--- src/rtl/core_pkg.sv ---
// Shared load/store definitions: RV32 size/sign codes, LSU FSM states and the
// access legality rule applied when an op is accepted.
package core_pkg;

    localparam int XLEN = 32;

    localparam logic [2:0] F3_B  = 3'b000;
    localparam logic [2:0] F3_H  = 3'b001;
    localparam logic [2:0] F3_W  = 3'b010;
    localparam logic [2:0] F3_BU = 3'b100;
    localparam logic [2:0] F3_HU = 3'b101;

    typedef enum logic [1:0] {
        LSU_IDLE,
        LSU_REQ,
        LSU_WAIT,
        LSU_RESP
    } lsu_state_e;

    // Unknown size codes and unsigned store codes are rejected like misaligned ops.
    function automatic logic access_illegal(input logic       is_store,
                                            input logic [2:0] funct3,
                                            input logic [1:0] ea_lo);
        logic bad;
        case (funct3)
            F3_B, F3_BU: bad = 1'b0;
            F3_H, F3_HU: bad = ea_lo[0];
            F3_W:        bad = (ea_lo != 2'b00);
            default:     bad = 1'b1;
        endcase
        return bad || (is_store && funct3[2]);
    endfunction

endpackage

--- src/rtl/mem_lsu_if.sv ---
// Bundle of the LSU's three handshakes: execute request, data memory port and
// writeback completion. The LSU takes the slave view, its environment the master view.
interface mem_lsu_if;
    import core_pkg::*;

    logic            req_valid;
    logic            req_ready;
    logic            req_store;
    logic [2:0]      req_funct3;
    logic [XLEN-1:0] req_base;
    logic [XLEN-1:0] req_imm;
    logic [XLEN-1:0] req_wdata;
    logic [4:0]      req_rd;

    logic            mem_req;
    logic            mem_we;
    logic [XLEN-1:0] mem_addr;
    logic [XLEN-1:0] mem_wdata;
    logic [3:0]      mem_wstrb;
    logic            mem_gnt;
    logic            mem_rvalid;
    logic [XLEN-1:0] mem_rdata;

    logic            resp_valid;
    logic            resp_ready;
    logic [XLEN-1:0] resp_rdata;
    logic [4:0]      resp_rd;
    logic            resp_load;
    logic            resp_err;

    modport slave (
        input  req_valid, req_store, req_funct3, req_base, req_imm, req_wdata, req_rd,
        output req_ready,
        output mem_req, mem_we, mem_addr, mem_wdata, mem_wstrb,
        input  mem_gnt, mem_rvalid, mem_rdata,
        output resp_valid, resp_rdata, resp_rd, resp_load, resp_err,
        input  resp_ready
    );

    modport master (
        output req_valid, req_store, req_funct3, req_base, req_imm, req_wdata, req_rd,
        input  req_ready,
        input  mem_req, mem_we, mem_addr, mem_wdata, mem_wstrb,
        output mem_gnt, mem_rvalid, mem_rdata,
        input  resp_valid, resp_rdata, resp_rd, resp_load, resp_err,
        output resp_ready
    );

endinterface

--- src/rtl/lsu_align.sv ---
// Byte-lane steering for the LSU: store strobes/replication and load lane
// select with sign or zero extension. Purely combinational.
module lsu_align
    import core_pkg::*;
(
    input  logic [2:0]      funct3,
    input  logic [1:0]      ea_lo,
    input  logic [XLEN-1:0] st_data,
    input  logic [XLEN-1:0] ld_word,
    output logic [3:0]      wstrb,
    output logic [XLEN-1:0] wdata,
    output logic [XLEN-1:0] ld_data
);

    logic [XLEN-1:0]   ld_shift;
    logic signed [7:0]  ld_byte;
    logic signed [15:0] ld_half;

    always_comb begin
        wstrb = 4'b0000;
        wdata = st_data;
        case (funct3[1:0])
            2'b00: begin
                wstrb = 4'b0001 << ea_lo;
                wdata = {4{st_data[7:0]}};
            end
            2'b01: begin
                wstrb = 4'b0011 << ea_lo;
                wdata = {2{st_data[15:0]}};
            end
            2'b10: wstrb = 4'b1111;
            default: ;
        endcase
    end

    // Bring the addressed lane down to bit 0 before extending.
    assign ld_shift = ld_word >> {ea_lo, 3'b000};
    assign ld_byte  = ld_shift[7:0];
    assign ld_half  = ld_shift[15:0];

    always_comb begin
        case (funct3)
            F3_B:    ld_data = XLEN'(ld_byte);
            F3_H:    ld_data = XLEN'(ld_half);
            F3_W:    ld_data = ld_shift;
            F3_BU:   ld_data = XLEN'($unsigned(ld_byte));
            F3_HU:   ld_data = XLEN'($unsigned(ld_half));
            default: ld_data = '0;
        endcase
    end

endmodule

--- src/rtl/mem_lsu.sv ---
// Single-outstanding load/store unit: latches one op, issues a word-aligned
// memory request, waits for grant/read data with a timeout, returns a completion.
module mem_lsu
    import core_pkg::*;
#(
    parameter int TIMEOUT = 255
) (
    input logic      clk,
    input logic      rst,
    mem_lsu_if.slave bus
);

    localparam int CNT_W = (TIMEOUT > 1) ? $clog2(TIMEOUT) : 1;
    localparam logic [CNT_W-1:0] CNT_LAST = CNT_W'((TIMEOUT > 0) ? TIMEOUT - 1 : 0);

    lsu_state_e      state, state_nxt;
    logic            op_store;
    logic [2:0]      op_f3;
    logic [XLEN-1:0] op_ea;
    logic [XLEN-1:0] op_wdata;
    logic [4:0]      op_rd;
    logic [XLEN-1:0] rdata_q;
    logic            err_q;
    logic [CNT_W-1:0] cnt;

    logic [XLEN-1:0] req_ea;
    logic            req_bad;
    logic            abort;
    logic            in_req;
    logic            in_resp;
    logic [3:0]      al_wstrb;
    logic [XLEN-1:0] al_wdata;
    logic [XLEN-1:0] al_ldata;

    assign req_ea  = bus.req_base + bus.req_imm;
    assign req_bad = access_illegal(bus.req_store, bus.req_funct3, req_ea[1:0]);
    assign in_req  = (state == LSU_REQ);
    assign in_resp = (state == LSU_RESP);

    // A grant or read data arriving in the final counted cycle still wins over the abort.
    assign abort = (TIMEOUT != 0) && (cnt == CNT_LAST) &&
                   ((in_req && !bus.mem_gnt) || (state == LSU_WAIT && !bus.mem_rvalid));

    lsu_align u_align (
        .funct3  (op_f3),
        .ea_lo   (op_ea[1:0]),
        .st_data (op_wdata),
        .ld_word (bus.mem_rdata),
        .wstrb   (al_wstrb),
        .wdata   (al_wdata),
        .ld_data (al_ldata)
    );

    always_ff @(posedge clk or posedge rst) begin
        if (rst) state <= LSU_IDLE;
        else     state <= state_nxt;
    end

    always_comb begin
        state_nxt = state;
        case (state)
            LSU_IDLE: if (bus.req_valid) state_nxt = req_bad ? LSU_RESP : LSU_REQ;
            LSU_REQ: begin
                if (bus.mem_gnt)  state_nxt = op_store ? LSU_RESP : LSU_WAIT;
                else if (abort)   state_nxt = LSU_RESP;
            end
            LSU_WAIT: if (bus.mem_rvalid || abort) state_nxt = LSU_RESP;
            LSU_RESP: if (bus.resp_ready) state_nxt = LSU_IDLE;
            default:  state_nxt = LSU_IDLE;
        endcase
    end

    always_ff @(posedge clk or posedge rst) begin
        if (rst) begin
            op_store <= 1'b0;
            op_f3    <= '0;
            op_ea    <= '0;
            op_wdata <= '0;
            op_rd    <= '0;
            rdata_q  <= '0;
            err_q    <= 1'b0;
            cnt      <= '0;
        end else begin
            case (state)
                LSU_IDLE: if (bus.req_valid) begin
                    op_store <= bus.req_store;
                    op_f3    <= bus.req_funct3;
                    op_ea    <= req_ea;
                    op_wdata <= bus.req_wdata;
                    op_rd    <= bus.req_rd;
                    rdata_q  <= '0;
                    err_q    <= req_bad;
                    cnt      <= '0;
                end
                LSU_REQ, LSU_WAIT: begin
                    if (TIMEOUT != 0) cnt <= cnt + 1'b1;
                    if (abort)                                    err_q   <= 1'b1;
                    else if (state == LSU_WAIT && bus.mem_rvalid) rdata_q <= al_ldata;
                end
                default: ;
            endcase
        end
    end

    always_comb begin
        bus.req_ready  = (state == LSU_IDLE);
        bus.mem_req    = in_req;
        bus.mem_we     = in_req && op_store;
        bus.mem_addr   = in_req ? {op_ea[XLEN-1:2], 2'b00} : '0;
        bus.mem_wstrb  = (in_req && op_store) ? al_wstrb : 4'b0000;
        bus.mem_wdata  = (in_req && op_store) ? al_wdata : '0;
        bus.resp_valid = in_resp;
        bus.resp_rdata = in_resp ? rdata_q : '0;
        bus.resp_rd    = in_resp ? op_rd : '0;
        bus.resp_load  = in_resp && !op_store;
        bus.resp_err   = in_resp && err_q;
    end

endmodule

--- src/flat_wrapper.sv ---
// flat-port wrapper written by rule: the top's interface ports become plain ports
module mem_lsu_flat import core_pkg::*;
#(
    parameter int TIMEOUT = 255
)
  (clk, rst, bus_req_valid, bus_req_store, bus_req_funct3, bus_req_base, bus_req_imm, bus_req_wdata, bus_req_rd, bus_req_ready, bus_mem_req, bus_mem_we, bus_mem_addr, bus_mem_wdata, bus_mem_wstrb, bus_mem_gnt, bus_mem_rvalid, bus_mem_rdata, bus_resp_valid, bus_resp_rdata, bus_resp_rd, bus_resp_load, bus_resp_err, bus_resp_ready);
  mem_lsu_if bus_i ();
  input logic clk;
  input logic rst;
  input wire logic [$bits(bus_i.req_valid)-1:0] bus_req_valid;
  input wire logic [$bits(bus_i.req_store)-1:0] bus_req_store;
  input wire logic [$bits(bus_i.req_funct3)-1:0] bus_req_funct3;
  input wire logic [$bits(bus_i.req_base)-1:0] bus_req_base;
  input wire logic [$bits(bus_i.req_imm)-1:0] bus_req_imm;
  input wire logic [$bits(bus_i.req_wdata)-1:0] bus_req_wdata;
  input wire logic [$bits(bus_i.req_rd)-1:0] bus_req_rd;
  output wire logic [$bits(bus_i.req_ready)-1:0] bus_req_ready;
  output wire logic [$bits(bus_i.mem_req)-1:0] bus_mem_req;
  output wire logic [$bits(bus_i.mem_we)-1:0] bus_mem_we;
  output wire logic [$bits(bus_i.mem_addr)-1:0] bus_mem_addr;
  output wire logic [$bits(bus_i.mem_wdata)-1:0] bus_mem_wdata;
  output wire logic [$bits(bus_i.mem_wstrb)-1:0] bus_mem_wstrb;
  input wire logic [$bits(bus_i.mem_gnt)-1:0] bus_mem_gnt;
  input wire logic [$bits(bus_i.mem_rvalid)-1:0] bus_mem_rvalid;
  input wire logic [$bits(bus_i.mem_rdata)-1:0] bus_mem_rdata;
  output wire logic [$bits(bus_i.resp_valid)-1:0] bus_resp_valid;
  output wire logic [$bits(bus_i.resp_rdata)-1:0] bus_resp_rdata;
  output wire logic [$bits(bus_i.resp_rd)-1:0] bus_resp_rd;
  output wire logic [$bits(bus_i.resp_load)-1:0] bus_resp_load;
  output wire logic [$bits(bus_i.resp_err)-1:0] bus_resp_err;
  input wire logic [$bits(bus_i.resp_ready)-1:0] bus_resp_ready;
  assign bus_i.req_valid = bus_req_valid;
  assign bus_i.req_store = bus_req_store;
  assign bus_i.req_funct3 = bus_req_funct3;
  assign bus_i.req_base = bus_req_base;
  assign bus_i.req_imm = bus_req_imm;
  assign bus_i.req_wdata = bus_req_wdata;
  assign bus_i.req_rd = bus_req_rd;
  assign bus_req_ready = bus_i.req_ready;
  assign bus_mem_req = bus_i.mem_req;
  assign bus_mem_we = bus_i.mem_we;
  assign bus_mem_addr = bus_i.mem_addr;
  assign bus_mem_wdata = bus_i.mem_wdata;
  assign bus_mem_wstrb = bus_i.mem_wstrb;
  assign bus_i.mem_gnt = bus_mem_gnt;
  assign bus_i.mem_rvalid = bus_mem_rvalid;
  assign bus_i.mem_rdata = bus_mem_rdata;
  assign bus_resp_valid = bus_i.resp_valid;
  assign bus_resp_rdata = bus_i.resp_rdata;
  assign bus_resp_rd = bus_i.resp_rd;
  assign bus_resp_load = bus_i.resp_load;
  assign bus_resp_err = bus_i.resp_err;
  assign bus_i.resp_ready = bus_resp_ready;
  mem_lsu #(.TIMEOUT(TIMEOUT)) u_core (.clk(clk), .rst(rst), .bus(bus_i));
endmodule
--- config.mk ---
export PLATFORM = ihp-sg13g2
export DESIGN_NAME = mem_lsu_flat
export DESIGN_NICKNAME = d
export VERILOG_FILES = /design/src/rtl/core_pkg.sv /design/src/rtl/mem_lsu_if.sv /design/src/rtl/lsu_align.sv /design/src/rtl/mem_lsu.sv /design/src/flat_wrapper.sv
export SDC_FILE = /design/constraint.sdc
export NUM_CORES = 1
export LEC_CHECK = 0
export BUFFER_PORTS_ARGS = -buffer_cell sg13g2_buf_4
export CORE_UTILIZATION = 58
export CTS_BUF_LIST = sg13g2_buf_16
export DETAILED_ROUTE_END_ITERATION = 12
export PLACE_DENSITY_LB_ADDON = 0.2
export SYNTH_ARGS = -nofsm -noshare
export SYNTH_HDL_FRONTEND = slang
export SYNTH_SLANG_ARGS = --single-unit
--- constraint.sdc ---
create_clock -name clk -period 3.8 [get_ports clk]
set_clock_uncertainty 0.05 [all_clocks]
set_input_delay 0.38 -clock clk [delete_from_list [all_inputs] [get_ports clk]]
set_output_delay 0.38 -clock clk [all_outputs]
set_load 0.01 [all_outputs]
## Word-level counts from Yosys, hierarchy flattened

Index checks and enable logic that the tools add are counted.

- Bits in registers: 116
- Input port bits: 143

- Add/sub/neg operators: 2
- Equality and inequality tests: 21
- Shift operators: 3
- Multiplexer cells: 26
- Reductions and logical operators: 28

Operators by type and width:

| operator | number |
|---|---|
| 32-bit 2-to-1 mux | 6 |
| 32-bit case mux with 5 select lines | 1 |
| 32-bit case mux with 2 select lines | 2 |
| 32-bit adder | 1 |
| 32-bit by 5-bit right shift with 32-bit output | 1 |
| 8-bit case mux with 2 select lines | 1 |
| 3-bit equality test, second input constant | 4 |
| 2-bit 2-to-1 mux | 6 |
| 4-bit case mux with 3 select lines | 1 |
| 8-bit by 1-bit adder with 8-bit output, second input constant | 1 |
| 8-bit equality test, second input constant | 1 |
| 1-bit logical AND | 8 |
| 8-bit 2-to-1 mux | 1 |
| 2-bit != test, second input constant | 4 |
| 2-bit case mux with 4 select lines | 1 |
| 4-bit AND reduction | 2 |
| 2-bit equality test, second input constant | 3 |
| 3-bit by 1-bit equality test with 1-bit output, second input constant | 2 |
| 3-bit by 2-bit equality test with 1-bit output, second input constant | 2 |
| 3-bit zero test | 2 |
| 2-bit OR reduction | 3 |
| 5-bit 2-to-1 mux | 1 |
| 2-bit by 1-bit equality test with 1-bit output, second input constant | 2 |
| 2-bit zero test | 2 |
| 13 further kinds | 22 |

## Longest topological paths before layout

Gate-level depths: netlist of the first run.

- Depth in word-level cells: 7
- Gate-level depth with buffers: 13
- Gate-level depth less buffers: 10

## Cells and area by module

A second synthesis of the first run with hierarchy kept.

- Cells, all modules: 986
- Area total of the unflattened synthesis: 14351.4 um^2

Modules (own cells, without submodules):

| module | instances | cells each | area an instance (um^2) |
|---|---|---|---|
| mem_lsu | 1 | 783 | 12167.1 |
| lsu_align | 1 | 203 | 2184.3 |

## Worst setup path before layout of the first run

Ideal clock, no wire load.

- Kind: in2reg
- Start point: input bus_req_base[19]
- End point: register u_core.op_ea[28]
- Library setup time: 0.139 ns
- Arrival: 1.846 ns
- Data required time: 3.611 ns
- Setup slack: 1.766 ns
- Stages: 12
- Buffers on the path: 2
- Path through: buf_8 -> xor2_1 -> nand4_1 -> nor3_2 -> and4_1 -> a221oi_1 -> buf_4 -> o21ai_1 -> o21ai_1 -> nand2b_1 -> a21o_1 -> a221oi_1

- Word-level cells in the longest chain between the ends: 1

RTL lines:

| element | line | text |
|---|---|---|
| start: declaration | flat_wrapper.sv:13 | `input wire logic [$bits(bus_i.req_base)-1:0] bus_req_base;` |
| 32-bit adder | mem_lsu.sv:35 | `assign req_ea = bus.req_base + bus.req_imm;` |
| end signal: assignment | mem_lsu.sv:88 | `op_ea <= req_ea;` |
| end: declaration | mem_lsu.sv:19 | `logic [XLEN-1:0] op_ea;` |

Every way passes these cells.
A chain may end at the register's enable or synchronous reset.

## Worst setup path after layout of the first run

- Start point: register u_core.state[0]
- End point: output bus_mem_wdata[26]

- Word-level cells in the longest chain between the ends: 3

RTL lines:

| element | line | text |
|---|---|---|
| start: declaration | mem_lsu.sv:16 | `lsu_state_e state, state_nxt;` |
| start signal: assignment | mem_lsu.sv:56 | `else state <= state_nxt;` |
| 2-bit by 1-bit equality test with 1-bit output | mem_lsu.sv:37 | `assign in_req = (state == LSU_REQ);` |
| 1-bit logical AND | mem_lsu.sv:111 | `bus.mem_wdata = (in_req && op_store) ? al_wdata : '0;` |
| 32-bit 2-to-1 mux | mem_lsu.sv:111 |  |
| end: declaration | flat_wrapper.sv:21 | `output wire logic [$bits(bus_i.mem_wdata)-1:0] bus_mem_wdata;` |

Every way passes these cells.

==> results of run 1 <==
## through the flow
step	cells	setup slack, ns	hold WS [ns]	cell area [um^2]
detailed placement	1231	1.33	0.225	17700
global route	1292	1.14	0.207	19900
global placement	1231	1.45	0.220	17700
finish	1292	1.30	0.228	19900
CTS	1292	1.30	0.200	19900
floorplan	967	1.17	0.211	14000
## area by class of cell
cell class / instances / area (um^2) / share of cell area [%]
multi-input combinational: 730 / 7450 / 37.4
sequential: 116 / 5680 / 28.5
timing repair buffer: 331 / 4220 / 21.2
clock buffer: 49 / 2220 / 11.1
inverter: 52 / 283 / 1.42
clock inverter: 12 / 65.3 / 0.327
tie: 2 / 14.5 / 0.0728
## power by group through the flow
stage               clock [W]  combinational [W]  sequential [W]
floorplan                   0            0.00123         0.00256
global placement            0            0.00183         0.00265
detailed placement          0            0.00188         0.00267
CTS                   0.00248            0.00198         0.00267
global route          0.00255            0.00216         0.00272
finish                0.00248            0.00200         0.00268
## registers in the layout, indices dropped and copies added, names as in the netlist
signal	cells
u_core.rdata_q	32
u_core.op_ea	32
u_core.op_rd	5
u_core.op_store	1
u_core.op_f3	3
u_core.state	2
u_core.cnt	8
u_core.op_wdata	32
u_core.err_q	1
## tightest hold or removal path, delay by kind of cell, from the launching register on
family / cells / cell delay (ns)
AND/OR/NAND/NOR: 1 / 0.04
flip-flops: 1 / 0.17
AO/OA/AOI/OAI: 1 / 0.04
## placed cells by master, fill, tap and decap left out, types with 16 or more instances in the layout
cell type	instances
buf_1	80
nand2_1	122
a22oi_1	36
buf_16	49
xnor2_1	33
inv_1	64
and2_1	105
nand3_1	16
a21oi_1	76
xor2_1	30
o21ai_1	106
mux2_1	65
buf_4	251
nor3_1	18
nor2_1	63
dfrbpq_1	116
## worst max path at each step
stage | to | startpoint
floorplan | u_core.cnt[0] | rst
global placement | u_core.op_ea[28] | bus_req_base[5]
detailed placement | u_core.op_ea[28] | bus_req_imm[10]
CTS | bus_mem_wdata[22] | u_core.state[0]
global route | bus_mem_wdata[26] | u_core.state[0]
finish | bus_mem_wdata[26] | u_core.state[0]
## layer usage
layer,part of all wire (%),vias up
Metal5,0.015,-
Metal4,7.0,2
Metal3,41,437
Metal2,52,3837
Metal1,-,3983
## logic make-up after synthesis
kind of cell	synth area share, %
muxes	8.41
DFF	40.5
xor gates and xnor gates	6.52
AOI/OAI and AO/OA	16.2
and+or+nand+nor	22.0
other	0.0518
buffers and inverters	6.26
==> impl_metrics.yaml, run 1 <==
status:
  outcome: "complete, but fails checks"
  violations: "max-fanout violations"
floorplan:
  die_y_um: 190
  die_w_um: 190
  rows: 40
  ios: 254
  core_area_um2: 23400
  die-area_um2: 36300
  initial_core_util_pct: 59.8
  tap_cells: 0
route:
  vias: 8259
  drt-metal2-wl_um: 20200
  drtIter0Drc: 702
  dr_wl_metal3_um: 15800
  metal4_length_um: 2720
  post_drt_wl_per_cell_um: 30.0
  wl_um: 38700
  ant_nets: 0
  post-route-drc-count: 0
  viasPerCell: 6.39
  drtPass1Iterations: 5
global_routing:
  use_metal4_pct: 0.541
  grt_start_max_net_pins: 17
  antenna_found_initial: 0
  grtUsageTotal_pct: 13.9
  grt_pass1_vias: 7913
  grt-busiest-layer: "Metal2"
  grt_pass1_wl_um: 58200
  grt_util_metal3_pct: 19.4
  globalRoutemetal2Util_pct: 37.9
  overflow: 0
sta:
  min_period_ns: 2.50
  hold_viol: 0
  setup_viol: 0
  tns_ns: 0
  max_slew.worst_pin.slew_ns: 0.448
  post-route-period-util_pct: 65.7
  rsz0062_at_grt: "false"
  relSlewSlack_pct: 82.1
  final-max-slew-violation-count: 0
  drv_fanout: 1
  fmax_mhz: 401
clocking:
  cts_buffers: 49
  clk-insertion-delay-late_ns: 0.28
  cts_setup_buffers: 0
  cts_htree_levels: 5
  clock_sinks: 116
  cts_hold_repair.buffers: 0
  cts_resized: 0
  cts_tree: "built"
  root_buffer: "buf_16"
  clkSlewWorstSetupHoldPaths_ns: 0.02
  cts_buffer_depth: 3
critical_path:
  critical-path-top-delay-family: "buffers and inverters"
  regToRegSetupSlack_ns: 1.88
  rr_worst_depth: 11
  r2r-start: "u_core.op_ea[0]"
  slowest_delay_ns: 0.37
  reg2reg_to: "u_core.rdata_q[28]"
  slowest_stage: "nor2b_1"
  crit_chain: "nor2b_1 -> nand2_1 -> buf_1 -> buf_1 -> buf_1 -> buf_1 -> a21oi_1 -> buf_4"
  endpoint_kind: "output port"
  worstPathRequired_ns: 3.37
  critical_path_class: "flop to output port"
  crit_fanout: 8
  crit_arrival_ns: 2.07
  start_kind: "flop"
  path_buf_inv: 5
  crit_cells: 8
  crit_top_cell: "buf_1"
hold_path:
  holdPathEnd: "u_core.op_ea[17]"
  min_path_type: "flop to flop"
  whs_path_depth: 2
  hold_start: "u_core.op_ea[17]"
layout:
  area_delta_synth_final_pct: 42.2
  nets: 1425
  final.fill_count: 772
  final_util_pct: 85.1
  antenna_cells: 0
  drive_gt1_share_pct: 23.5
logic_synthesis:
  synth_common_cells: "122 x nand2_1, 116 x dfrbpq_1, 106 x o21ai_1, 105 x and2_1, 76 x a21oi_1"
  yosysSeqAreaShare_pct: 40.5
  yosys.area.top_type: "dfrbpq_1"
  synth_cells: 966
  synth.most_common_cell: "nand2_1"
  synth_ff_type: "dfrbpq_1"
  synth.area.top_cells: "dfrbpq_1 41%, mux2_1 8.4%, o21ai_1 6.9%"
  syn-cell-area_um2: 14000
  avgSynthCellArea_um2: 14.5
  ys_warn_count: 1
  synth_cell_types: 33
  yosysTopAreaCellShare_pct: 40.5
  ys_ff_latch: 116
power_and_ir_drop:
  ir_drop_mv: 6.41
  p_clk_share_pct: 34.7
  power.total_w: 0.00715
  p_switching_w: 0.00195
  powerDensity_nw_per_um2: 359
  internal_power_w: 0.00521
  p_sw_share_pct: 27.2
  leakage_nw: 441
  p_comb_share_pct: 27.9
  seqPwrFrac_pct: 37.4
placed_design:
  portBuffers: 251
  place.gp.congestion: 0.568
  dpl.hpwl_um: 28200
run:
  drv_cap: 0
(Power assumes the default switching activity.)
==> inputs of run 2 (changes only) <==
Settings changed: CORE_UTILIZATION 58 to 49.
Clock period 3.8 ns to 2.15 ns, I/O delays scaled along.
==> impl_metrics.yaml, run 2 (synthesized netlist as in run 1, its figures left out) <==
status:
  outcome: "complete, but fails checks"
  violations: "max-fanout violations"
sta:
  hold_viol: 0
  min_period_ns: 1.85
  hold_slack_ns: 0.0433
  max_slew.worst_pin.slew_ns: 0.522
  tns_ns: 0
  relSlewSlack_pct: 79.2
  rsz0062_at_grt: "false"
  post-route-period-util_pct: 86.1
  final-max-slew-violation-count: 0
  drv_fanout: 1
  fmax_mhz: 540
  setup_viol: 0
  worst_slack_ns: 0.298
clocking:
  cts_buffers: 49
  cts_setup_buffers: 0
  cts_tree: "built"
  cts_resized: 0
  clock_sinks: 116
  clk-insertion-delay-late_ns: 0.29
  cts_hold_repair.buffers: 0
  root_buffer: "buf_16"
  cts_htree_levels: 5
  cts_buffer_depth: 3
  clkSlewWorstSetupHoldPaths_ns: 0.02
power_and_ir_drop:
  leakage_nw: 688
  ir_drop_mv: 10.1
  powerDensity_nw_per_um2: 622
layout:
  area_delta_synth_final_pct: 42.7
  antenna_cells: 0
  nets: 1431
  reg.largest.list: "u_core.op_ea: 32 flops, u_core.op_wdata: 32 flops, u_core.rdata_q: 32 flops"
  final.fill_count: 1296
  final_common_cell: "buf_4"
  layout_common_cells: "251 x buf_4, 122 x nand2_1, 116 x dfrbpq_1, 106 x o21ai_1, 105 x and2_1"
  drive_gt1_share_pct: 24.0
  final_util_pct: 71.4
  stdcell_area_um2: 20000
route:
  drtIter0Drc: 381
  drtPass1Iterations: 5
  drt-metal2-wl_um: 18600
  metal4_length_um: 1270
  vias: 7601
  wl_um: 34800
  dr_wl_metal3_um: 14800
  ant_nets: 0
  post-route-drc-count: 0
  post_drt_wl_per_cell_um: 26.8
  viasPerCell: 5.86
critical_path:
  worstPathRequired_ns: 1.88
  r2r-start: "u_core.op_ea[0]"
  critical_path_class: "flop to output port"
  start_kind: "flop"
  crit_path_start: "u_core.state[0]"
  crit_fanout: 8
  endpoint_kind: "output port"
  crit_arrival_ns: 1.59
  rr_worst_depth: 8
placed_design:
  portBuffers: 251
  dpl.hpwl_um: 28000
  placed_area_um2: 17700
  place.gp.congestion: 0.561
  dp_slack_ns: 0.105
hold_path:
  hold_start: "bus_req_funct3[1]"
  whs_path_depth: 3
  min_path_type: "input port to flop"
global_routing:
  overflow: 0
  grt_pass1_wl_um: 53500
  grt_start_max_net_pins: 17
  grt_pass1_vias: 7864
  grtUsageTotal_pct: 11.1
  antenna_found_initial: 0
floorplan:
  initial_core_util_pct: 50.0
  die-area_um2: 41700
  core_area_um2: 28000
  rows: 44
  die_y_um: 204
  die_w_um: 204
  tap_cells: 0
  ios: 254
run:
  drv_cap: 0
[run 2: per-layer routing]
metal	global-route usage, %	part of all wire (%)
Metal2	28.7	54
Metal3	16.8	43
Metal4	0.278	3.7
Metal5	0	0.055
[run 2: worst paths after layout]
check / to / slack [ns]
max: bus_mem_addr[30] / 0.30
max reg2reg: u_core.rdata_q[26] / 0.43
min reg2reg: u_core.op_ea[14] / 0.23
min in group asynchronous: u_core.state[0] / 0.18
min: u_core.op_f3[1] / 0.04
max in group asynchronous: u_core.op_f3[0] / 1.19
[run 2: cell type report]
type	count	area (um^2)	share of cell area (%)
repair buffers	337	4280	21.4
clock inverters	12	65.3	0.327
tie cells	2	14.5	0.0726
multi-input cells	730	7450	37.3
inverters	52	285	1.42
flip-flops and latches	116	5680	28.4
clock buffers	49	2220	11.1
[run 2: power breakdown]
group / switching [W] / internal [W] / total (W)
Clock: 0.00106 / 0.00331 / 0.00437
Combinational: 0.00175 / 0.00165 / 0.00340
Sequential: 0.000420 / 0.00426 / 0.00469
[run 2: metrics by stage]
step,power [W],cells
6_report,0.0125,1298
5_1_grt,0.0130,1298
4_1_cts,0.0125,1298
3_5_place_dp,0.00806,1237
3_3_place_gp,0.00800,1237
2_1_floorplan,0.00669,967
[run 2: critical path, cell delays in order (launching register included)]
cell,delay (ns)
dfrbpq_1,0.21
buf_1,0.15
nor2b_1,0.14
buf_1,0.18
buf_1,0.20
buf_1,0.19
and2_1,0.14
buf_4,0.10
==> inputs of run 3 (changes only) <==
Settings changed: HOLD_SLACK_MARGIN set to 0.12.
==> impl_metrics.yaml, run 3 (synthesized netlist as in run 1, its figures left out) <==
clocking:
  cts_htree_levels: 5
  clkSlewWorstSetupHoldPaths_ns: 0.02
  cts_resized: 0
  clock_sinks: 116
  cts_tree: "built"
  cts_buffers: 49
  clk-insertion-delay-late_ns: 0.29
  cts_buffer_depth: 3
  root_buffer: "buf_16"
sta:
  worst_slack_ns: 0.296
  relSlewSlack_pct: 78.6
  tns_ns: 0
  rsz0062_at_grt: "false"
  drv_fanout: 1
  max_slew.worst_pin.slew_ns: 0.536
  fmax_mhz: 539
  hold_slack_ns: 0.140
  final-max-slew-violation-count: 0
  setup_viol: 0
  min_period_ns: 1.85
  post-route-period-util_pct: 86.2
  hold_viol: 0
layout:
  regArea_um2: 5680
  multi_input_area_um2: 7450
  layout_common_cells: "251 x buf_4, 122 x nand2_1, 116 x dfrbpq_1, 106 x o21ai_1, 105 x and2_1"
  reg.largest.list: "u_core.op_ea: 32 flops, u_core.op_wdata: 32 flops, u_core.rdata_q: 32 flops"
  final.fill_count: 1211
  instances_no_fill: 1350
  final_common_cell: "buf_4"
  nets: 1483
  drive_gt1_share_pct: 23.1
  antenna_cells: 0
  area_delta_synth_final_pct: 48.7
status:
  outcome: "complete, but fails checks"
  violations: "max-fanout violations"
placed_design:
  portBuffers: 251
  dp_slack_ns: 0.105
  place.gp.congestion: 0.561
  dpl.hpwl_um: 28000
  dpl.cell_count: 1237
hold_path:
  min_path_type: "input port to flop"
floorplan:
  rows: 44
  initial_core_util_pct: 50.0
  core_area_um2: 28000
  die-area_um2: 41700
  die_y_um: 204
  die_w_um: 204
  ios: 254
  tap_cells: 0
route:
  viasPerCell: 5.88
  vias: 7936
  drtPass1Iterations: 6
  wl_um: 36200
  drtIter0Drc: 437
  ant_nets: 0
  post_drt_wl_per_cell_um: 26.8
  post-route-drc-count: 0
global_routing:
  grt_start_max_net_pins: 17
  grt_pass1_vias: 8081
  grtUsageTotal_pct: 11.5
  grt_pass1_wl_um: 55500
  overflow: 0
  antenna_found_initial: 0
run:
  drv_cap: 0
power_and_ir_drop:
  leakage_nw: 659
  powerDensity_nw_per_um2: 602
  ir_drop_mv: 10.1
critical_path:
  worstPathRequired_ns: 1.88
  crit_fanout: 8
  start_kind: "flop"
  crit_arrival_ns: 1.59
  endpoint_kind: "output port"
  critical_path_class: "flop to output port"
==> run 3: cell count changes in the layout (fill, tap and decap cells not counted) <==
cell,delta
dlygate4sd3_1,+52
==> run 3: final timing paths <==
kind	start	cells after the start	slack (ns)	to
hold / removal	bus_mem_rdata[27]	3	0.14	u_core.rdata_q[27]
setup reg to reg	u_core.op_ea[0]	9	0.41	u_core.rdata_q[26]
setup / recovery	u_core.state[0]	7	0.30	bus_mem_addr[30]
hold reg to reg	u_core.op_ea[14]	2	0.23	u_core.op_ea[14]
max in group asynchronous	rst	5	1.16	u_core.op_f3[0]
min in group asynchronous	rst	2	0.18	u_core.state[0]
==> run 3: worst max-delay path, cell delays in order (launching register included) <==
cell and delay [ns]:
dfrbpq_1 0.21, buf_1 0.15, nor2b_1 0.14, buf_1 0.18, buf_1 0.20, buf_1 0.19, and2_1 0.14, buf_4 0.10
==> run 3: report_power, final <==
part	switching [W]	internal (W)	total, W
registers	0.000433	0.00426	0.00470
logic	0.00179	0.00170	0.00349
clock network	0.00106	0.00331	0.00437
==> run 3: layout make-up <==
class | instances | area share (%)
clock buffer | 49 | 10.7
clock inverter | 12 | 0.313
inverter | 52 | 1.37
multi-input combinational | 730 | 35.7
sequential | 116 | 27.2
tie | 2 | 0.0696
timing repair buffer | 389 | 24.6
==> run 3: layer usage <==
metal	vias to the layer above	track usage, %	part of all wire [%]	wire, um
Metal1	4109	-	-	-
Metal2	3612	30.4	54	19600
Metal3	215	17.0	42	15200
Metal4	0	0.203	3.8	1380
Metal5	-	0	0	0
==> run 3: through the flow <==
| stage | cell area, um^2 | power, W | utilization, % |
|---|---|---|---|
| finish | 20900 | 0.0126 | 74.4 |
| global route | 20900 | 0.0131 | 74.4 |
| CTS | 20900 | 0.0126 | 74.4 |
| detailed placement | 17700 | 0.00806 | 63.2 |
| global placement | 17700 | 0.00800 | 63.2 |
| floorplan | 14000 | 0.00669 | - |
==> run 3: what timing repair did <==
action,CTS,global route
hold endpoints to repair,53,0
setup endpoints to repair,0,0
hold buffers,52,0
setup buffers,0,0
